`src/rtl/debounce_bus_scanner_if.sv`:
```
// -----------------------------------------------------------------------------
// debounce_bus_scanner_if
// Bus bundle between the debouncer-board scanner and its environment.
//   scan_en    : level, keep scanning while high            (env -> scanner)
//   d_in       : shared data bus of the selected board       (env -> scanner)
//   aBus       : board select, true-polarity address         (scanner -> env)
//   ev_valid   : change event available                      (scanner -> env)
//   ev_ready   : consumer accepts the event                  (env -> scanner)
//   ev_addr    : board index of the event                    (scanner -> env)
//   ev_data    : newly sampled value                         (scanner -> env)
//   ev_mask    : changed bits versus previous snapshot       (scanner -> env)
//   scan_done  : one-cycle pulse when the last board is done (scanner -> env)
//   busy       : scanner is not idle                         (scanner -> env)
// master = scanner side, slave = board/consumer side.
// -----------------------------------------------------------------------------
interface debounce_bus_scanner_if #(
  parameter int DW = 8
) ();
  logic          scan_en;
  logic [DW-1:0] d_in;
  logic [2:0]    aBus;
  logic          ev_valid;
  logic          ev_ready;
  logic [2:0]    ev_addr;
  logic [DW-1:0] ev_data;
  logic [DW-1:0] ev_mask;
  logic          scan_done;
  logic          busy;

  modport master (
    input  scan_en, d_in, ev_ready,
    output aBus, ev_valid, ev_addr, ev_data, ev_mask, scan_done, busy
  );

  modport slave (
    output scan_en, d_in, ev_ready,
    input  aBus, ev_valid, ev_addr, ev_data, ev_mask, scan_done, busy
  );
endinterface

```
`src/rtl/debounce_bus_scanner.sv`:
```
// -----------------------------------------------------------------------------
// debounce_bus_scanner
// Polls NUM_BOARDS debouncer boards over a shared data bus. Each board is
// selected on aBus, held SETTLE cycles, sampled on the last settle cycle and
// compared with the last accepted snapshot for that board. Differences are
// reported as events over a valid/ready handshake; the snapshot only moves
// on acceptance, so an unaccepted change is never lost.
// Ports:
//   clk   : system clock, rising edge
//   rst_n : asynchronous active-low reset
//   bus   : debounce_bus_scanner_if master modport (select, data, events)
// -----------------------------------------------------------------------------
module debounce_bus_scanner #(
  parameter int NUM_BOARDS = 8,
  parameter int SETTLE     = 4,
  parameter int DW         = 8
) (
  input  logic                   clk,
  input  logic                   rst_n,
  debounce_bus_scanner_if.master bus
);

  localparam logic [1:0] ST_IDLE    = 2'd0;
  localparam logic [1:0] ST_SETTLE  = 2'd1;
  localparam logic [1:0] ST_COMPARE = 2'd2;
  localparam logic [1:0] ST_REPORT  = 2'd3;

  localparam int             CW       = (SETTLE > 1) ? $clog2(SETTLE) : 1;
  localparam logic [CW-1:0]  CNT_LOAD = CW'(SETTLE - 1);
  localparam logic [2:0]     LAST_IDX = 3'(NUM_BOARDS - 1);

  logic [1:0]    state_q,     state_d;
  logic [CW-1:0] cnt_q,       cnt_d;
  logic [2:0]    idx_q,       idx_d;
  logic [DW-1:0] sample_q,    sample_d;
  logic          ev_valid_q,  ev_valid_d;
  logic [2:0]    ev_addr_q,   ev_addr_d;
  logic [DW-1:0] ev_data_q,   ev_data_d;
  logic [DW-1:0] ev_mask_q,   ev_mask_d;
  logic          scan_done_q, scan_done_d;
  logic          snap_we;
  logic          complete;

  logic [DW-1:0] snap_q [NUM_BOARDS];
  logic [DW-1:0] snap_cur;

  assign snap_cur = snap_q[idx_q];

  always_comb begin
    state_d     = state_q;
    cnt_d       = cnt_q;
    idx_d       = idx_q;
    sample_d    = sample_q;
    ev_valid_d  = ev_valid_q;
    ev_addr_d   = ev_addr_q;
    ev_data_d   = ev_data_q;
    ev_mask_d   = ev_mask_q;
    scan_done_d = 1'b0;
    snap_we     = 1'b0;
    complete    = 1'b0;

    case (state_q)
      ST_IDLE: begin
        if (bus.scan_en) begin
          state_d = ST_SETTLE;
          cnt_d   = CNT_LOAD;
        end
      end
      ST_SETTLE: begin
        // Only the bus value in the final settle cycle is captured.
        if (cnt_q == '0) begin
          sample_d = bus.d_in;
          state_d  = ST_COMPARE;
        end else begin
          cnt_d = cnt_q - 1'b1;
        end
      end
      ST_COMPARE: begin
        if (sample_q != snap_cur) begin
          ev_valid_d = 1'b1;
          ev_addr_d  = idx_q;
          ev_data_d  = sample_q;
          ev_mask_d  = sample_q ^ snap_cur;
          state_d    = ST_REPORT;
        end else begin
          complete = 1'b1;
        end
      end
      ST_REPORT: begin
        if (ev_valid_q && bus.ev_ready) begin
          snap_we    = 1'b1;
          ev_valid_d = 1'b0;
          complete   = 1'b1;
        end
      end
      default: state_d = ST_IDLE;
    endcase

    // Board completion: advance select, flag end of pass, continue or park.
    if (complete) begin
      idx_d       = (idx_q == LAST_IDX) ? 3'd0 : idx_q + 3'd1;
      scan_done_d = (idx_q == LAST_IDX);
      cnt_d       = CNT_LOAD;
      state_d     = bus.scan_en ? ST_SETTLE : ST_IDLE;
    end
  end

  always_ff @(posedge clk or negedge rst_n) begin
    if (!rst_n) begin
      state_q     <= ST_IDLE;
      cnt_q       <= '0;
      idx_q       <= '0;
      sample_q    <= '0;
      ev_valid_q  <= 1'b0;
      ev_addr_q   <= '0;
      ev_data_q   <= '0;
      ev_mask_q   <= '0;
      scan_done_q <= 1'b0;
      for (int unsigned i = 0; i < NUM_BOARDS; i++) begin
        snap_q[i] <= '0;
      end
    end else begin
      state_q     <= state_d;
      cnt_q       <= cnt_d;
      idx_q       <= idx_d;
      sample_q    <= sample_d;
      ev_valid_q  <= ev_valid_d;
      ev_addr_q   <= ev_addr_d;
      ev_data_q   <= ev_data_d;
      ev_mask_q   <= ev_mask_d;
      scan_done_q <= scan_done_d;
      if (snap_we) begin
        snap_q[idx_q] <= ev_data_q;
      end
    end
  end

  assign bus.aBus      = idx_q;
  assign bus.ev_valid  = ev_valid_q;
  assign bus.ev_addr   = ev_addr_q;
  assign bus.ev_data   = ev_data_q;
  assign bus.ev_mask   = ev_mask_q;
  assign bus.scan_done = scan_done_q;
  assign bus.busy      = (state_q != ST_IDLE);

endmodule

```
`src/flat_wrapper.sv`:
```
// flat-port wrapper written by rule: the top's interface ports become plain ports
module debounce_bus_scanner_flat 
#(
  parameter int NUM_BOARDS = 8,
  parameter int SETTLE     = 4,
  parameter int DW         = 8
)
  (clk, rst_n, bus_scan_en, bus_d_in, bus_ev_ready, bus_aBus, bus_ev_valid, bus_ev_addr, bus_ev_data, bus_ev_mask, bus_scan_done, bus_busy);
  debounce_bus_scanner_if #(.DW(DW)) bus_i ();
  input  logic clk;
  input  logic rst_n;
  input wire logic [$bits(bus_i.scan_en)-1:0] bus_scan_en;
  input wire logic [$bits(bus_i.d_in)-1:0] bus_d_in;
  input wire logic [$bits(bus_i.ev_ready)-1:0] bus_ev_ready;
  output wire logic [$bits(bus_i.aBus)-1:0] bus_aBus;
  output wire logic [$bits(bus_i.ev_valid)-1:0] bus_ev_valid;
  output wire logic [$bits(bus_i.ev_addr)-1:0] bus_ev_addr;
  output wire logic [$bits(bus_i.ev_data)-1:0] bus_ev_data;
  output wire logic [$bits(bus_i.ev_mask)-1:0] bus_ev_mask;
  output wire logic [$bits(bus_i.scan_done)-1:0] bus_scan_done;
  output wire logic [$bits(bus_i.busy)-1:0] bus_busy;
  assign bus_i.scan_en = bus_scan_en;
  assign bus_i.d_in = bus_d_in;
  assign bus_i.ev_ready = bus_ev_ready;
  assign bus_aBus = bus_i.aBus;
  assign bus_ev_valid = bus_i.ev_valid;
  assign bus_ev_addr = bus_i.ev_addr;
  assign bus_ev_data = bus_i.ev_data;
  assign bus_ev_mask = bus_i.ev_mask;
  assign bus_scan_done = bus_i.scan_done;
  assign bus_busy = bus_i.busy;
  debounce_bus_scanner #(.NUM_BOARDS(NUM_BOARDS), .SETTLE(SETTLE), .DW(DW)) u_core (.clk(clk), .rst_n(rst_n), .bus(bus_i));
endmodule
```
`config.mk`:
```
export PLATFORM = asap7
export DESIGN_NAME = debounce_bus_scanner_flat
export DESIGN_NICKNAME = d
export VERILOG_FILES = /design/src/rtl/debounce_bus_scanner_if.sv /design/src/rtl/debounce_bus_scanner.sv /design/src/flat_wrapper.sv
export SDC_FILE = /design/constraint.sdc
export NUM_CORES = 1
export LEC_CHECK = 0
export BUFFER_PORTS_ARGS = -buffer_cell BUFx4_ASAP7_75t_R
export CORE_UTILIZATION = 35
export CORNER = TC
export CTS_BUF_LIST = BUFx4_ASAP7_75t_R BUFx8_ASAP7_75t_R BUFx16f_ASAP7_75t_R
export DETAILED_ROUTE_END_ITERATION = 10
export GPL_TIMING_DRIVEN = 0
export MAX_ROUTING_LAYER = M5
export SLEW_MARGIN = 20
export SYNTH_ARGS = -nofsm -noshare
export SYNTH_HDL_FRONTEND = slang
export SYNTH_SLANG_ARGS = --single-unit
```
`constraint.sdc`:
```
# times in ps, capacitances in fF
create_clock -name clk -period 380 [get_ports clk]
set_input_delay 0 -clock clk [delete_from_list [all_inputs] [get_ports clk]]
set_output_delay 0 -clock clk [all_outputs]
set_load 1 [all_outputs]
```
==> metrics.csv <==
metric,value,unit
clock group share of total power,0.119,
highest routed layer,M5,
number of global-route vias before repair,5265,
Row Count,55,
clock skew,5.33,ps
Synth Warn #,1,
"most used cell, CP",BUFx6f,
Sequential Power Share,0.350,
DR vias/cell,6.55,
Logic pwr share,0.531,
Achievable Freq,2.35,GHz
"slowest stage delay, CP",78,ps
clock sink count,100,
Least-Margin Pin Slew,88.7,ps
M4 Routed Length,114,um
post-layout min period,425,ps
Area Growth Syn to Fin,23.9,%
internal power,842,uW
Final Hold Fails,0,
R2R Path End,u_core.bus.aBus[2],
effective utilization at floorplan,0.354,
H-tree depth,3,
synthesized netlist cell count,528,
PortBufs,36,
Slew headroom,0.723,
Post-DRT Antenna Nets,0,
max-slew violations,0,
Power Density,14200,mW/mm2
NetSw,540,uW
drt pass-1 iters,3,
pin count of the biggest net entering global routing,96,
DR WL M3,843,um
"Critical Path, Cell by Cell",BUFx6f -> NOR2x1 -> AO33x2 -> OA21x2 -> OR4x1 -> OR5x1 -> BUFx6f -> BUFx12f -> NAND3x1 -> AND3x1,
crit start category,register,
share of cells above drive strength 1,0.365,
insertion delay to the later sink of the worst-skew pair,68,ps
Die Wd,17.0,um
final setup margin,-45.1,ps
total power,1380,uW
syn_area_per_cell,0.149,um2
register bit total from synthesis,100,
Worst setup EP type,register,
Hold EP,u_core.sample_q[0],
GR Util All Layers,0.0952,
Final period util,1.12,
R2R depth,10,
unrepaired setup endpoints after global routing,true,
Hold Crit Depth,5,
maximum VDD drop,0.00485,V
CP Data Required Time,430,ps
Synth cell types,31,
die height,17.0,um
CTS Root Cell,BUFx4,
Antenna Diode Count,0,
top cell type's share of synthesized area,0.482,
Reg2Reg Setup Slack,-45,ps
CTS tree,done,
outcome,finished with violations,
DR iter-0 viols,156,
final RePlAce weighted congestion,0.641,
DP HPWL,1.18,mm
wl on M2,676,um
Crit-path slowest cell,DFFASRHQNx1,
"Seq/Total Area, Yosys",0.482,
Post-synth ARST share,1.00,
HP Class,input pin to register,
ranking of synthesized cells by area,"DFFASRHQNx1 48%, NAND2x1 13%, OA21x2 9.1%, AOI21x1 3.7%, BUFx2 3.2%",
total core area,222,um2
# nets final,741,
MaxCap Viol Count,0,
failing checks,negative setup slack,
die area,289,um2
Switching Fraction,0.391,
Final Routed Wirelength,1.66,mm
Clock Path Buffers,2,
first-pass GRT wire length,2.67,mm
final setup fails,28,
via count,5531,
P_leak,0.0719,uW
worst hold slack,6.26,ps
DRC Markers,0,
Post-Syn Area,78.7,um2
clock buffers created by TritonCTS,9,
RR Startpoint,u_core.bus.aBus[1],
crit path kind,register to register,
Worst-path clk slew,31,ps
crit path DAT,475,ps
io pins,37,
Hold Startpoint,bus_d_in[0],
CP max FO,10,
Main synth FF type,DFFASRHQNx1,
leading area contributor after synthesis,DFFASRHQNx1,
final design utilization,0.439,
WL/cell,1.97,um
total grt overflow,0,
-- critical path: cells and delay by family (launching register included) --
| family | cells | cell delay [ps] |
|---|---|---|
| buffers and inverters | 3 | 79 |
| AO/OA/AOI/OAI | 2 | 87 |
| AND/OR/NAND/NOR | 5 | 157 |
| flip-flops | 1 | 78 |
-- layout make-up --
class / count / area, um2
fillers: 1100 / 125
flip-flops and latches: 100 / 37.9
multi-input cells: 351 / 35.6
repair buffers: 91 / 8.72
plain buffers: 44 / 4.45
tie cells: 100 / 4.37
well taps: 110 / 3.21
inverters: 32 / 1.49
clock buffers: 9 / 0.919
clock inverters: 7 / 0.816
-- how the worst max path moves through the flow --
stage          slack [ps]  depth (start not counted)                  to          startpoint
2_1_floorplan         -22                         13  u_core.bus.aBus[1]  u_core.bus.aBus[0]
3_3_place_gp          -50                         13  u_core.bus.aBus[1]  u_core.bus.aBus[0]
3_5_place_dp          -50                         13  u_core.bus.aBus[1]  u_core.bus.aBus[0]
4_1_cts               -38                         13  u_core.bus.aBus[2]  u_core.bus.aBus[0]
5_1_grt               -53                         13  u_core.bus.aBus[2]  u_core.bus.aBus[0]
6_report              -45                         10  u_core.bus.aBus[2]  u_core.bus.aBus[1]
-- cell usage after synthesis, types with 4 or more instances --
cell / count
NOR2x1: 13
BUFx2: 35
INVx1: 30
NOR3x1: 6
OR3x1: 16
BUFx6f: 4
OAI21x1: 10
AND3x1: 17
AO33x2: 14
AO21x1: 11
OR2x2: 4
AOI21x1: 25
AND4x1: 6
OR4x1: 7
NAND2x1: 121
AND2x2: 14
OA21x2: 70
DFFASRHQNx1: 100
-- registers in the layout (all words and copies together) (netlist names), 2 cells and up --
name / cells
u_core.snap_q: 64
u_core.bus.ev_data: 8
u_core.bus.ev_mask: 8
u_core.sample_q: 8
u_core.bus.aBus: 3
u_core.bus.ev_addr: 3
u_core.cnt_q: 2
u_core.state_q: 2
-- through the flow --
stage / worst slack (ps) / instance area (um2) / TNS [ps] / cells
2_1_floorplan: -22.4 / 83.3 / -351 / 627
3_3_place_gp: -50.4 / 90.1 / -1176 / 773
3_5_place_dp: -49.9 / 90.1 / -1191 / 773
4_1_cts: -37.5 / 95.9 / -918 / 835
5_1_grt: -53.3 / 97.5 / -1212 / 844
6_report: -45.1 / 97.5 / -981 / 844
-- layout by cell type, fill, tap and decap left out, drive strengths merged, types with 2 or more instances in the layout --
master and instances:
OA211 3, BUF 144, AO33 14, AND4 7
INV 38, DFFASRHQN 100, NAND2 121, AOI211 2
OR3 16, AOI21 25, NOR3 6, OA21 70
OAI21 10, XOR2 2, AND3 17, NOR2 13
XNOR2 3, NAND3 3, OR4 7, OR2 4
AO32 2, AND2 14, TIEHI 100, AO21 11
-- cells by family after synthesis --
family	Yosys count	synth area share
simple gates	209	0.244
compound gates	137	0.193
flops	100	0.482
buf+inv	76	0.0706
xor+xnor	5	0.0102
other cells	1	0.000556
-- power groups by stage --
stage | clock network (uW) | logic [uW] | registers, uW
2_1_floorplan | 0 | 530 | 483
3_3_place_gp | 0 | 661 | 493
3_5_place_dp | 0 | 666 | 494
4_1_cts | 168 | 723 | 485
5_1_grt | 177 | 768 | 489
6_report | 164 | 734 | 483
-- what timing repair did --
action	CTS	global route
pin swaps	10	9
setup buffers	11	2
resized for setup	14	8
hold buffers	32	4
endpoints found under the setup margin	28	28
endpoints found under the hold margin	111	17
cloned	3	1
-- per-layer routing --
metal  global-route usage  up-vias
M4                 0.0191       36
M5                 0.0104        0
M3                  0.151      271
M6                      -        0
M1                      -     2072
M7                      -        -
M2                  0.176     3152
Power figures use the tool's default switching activity.
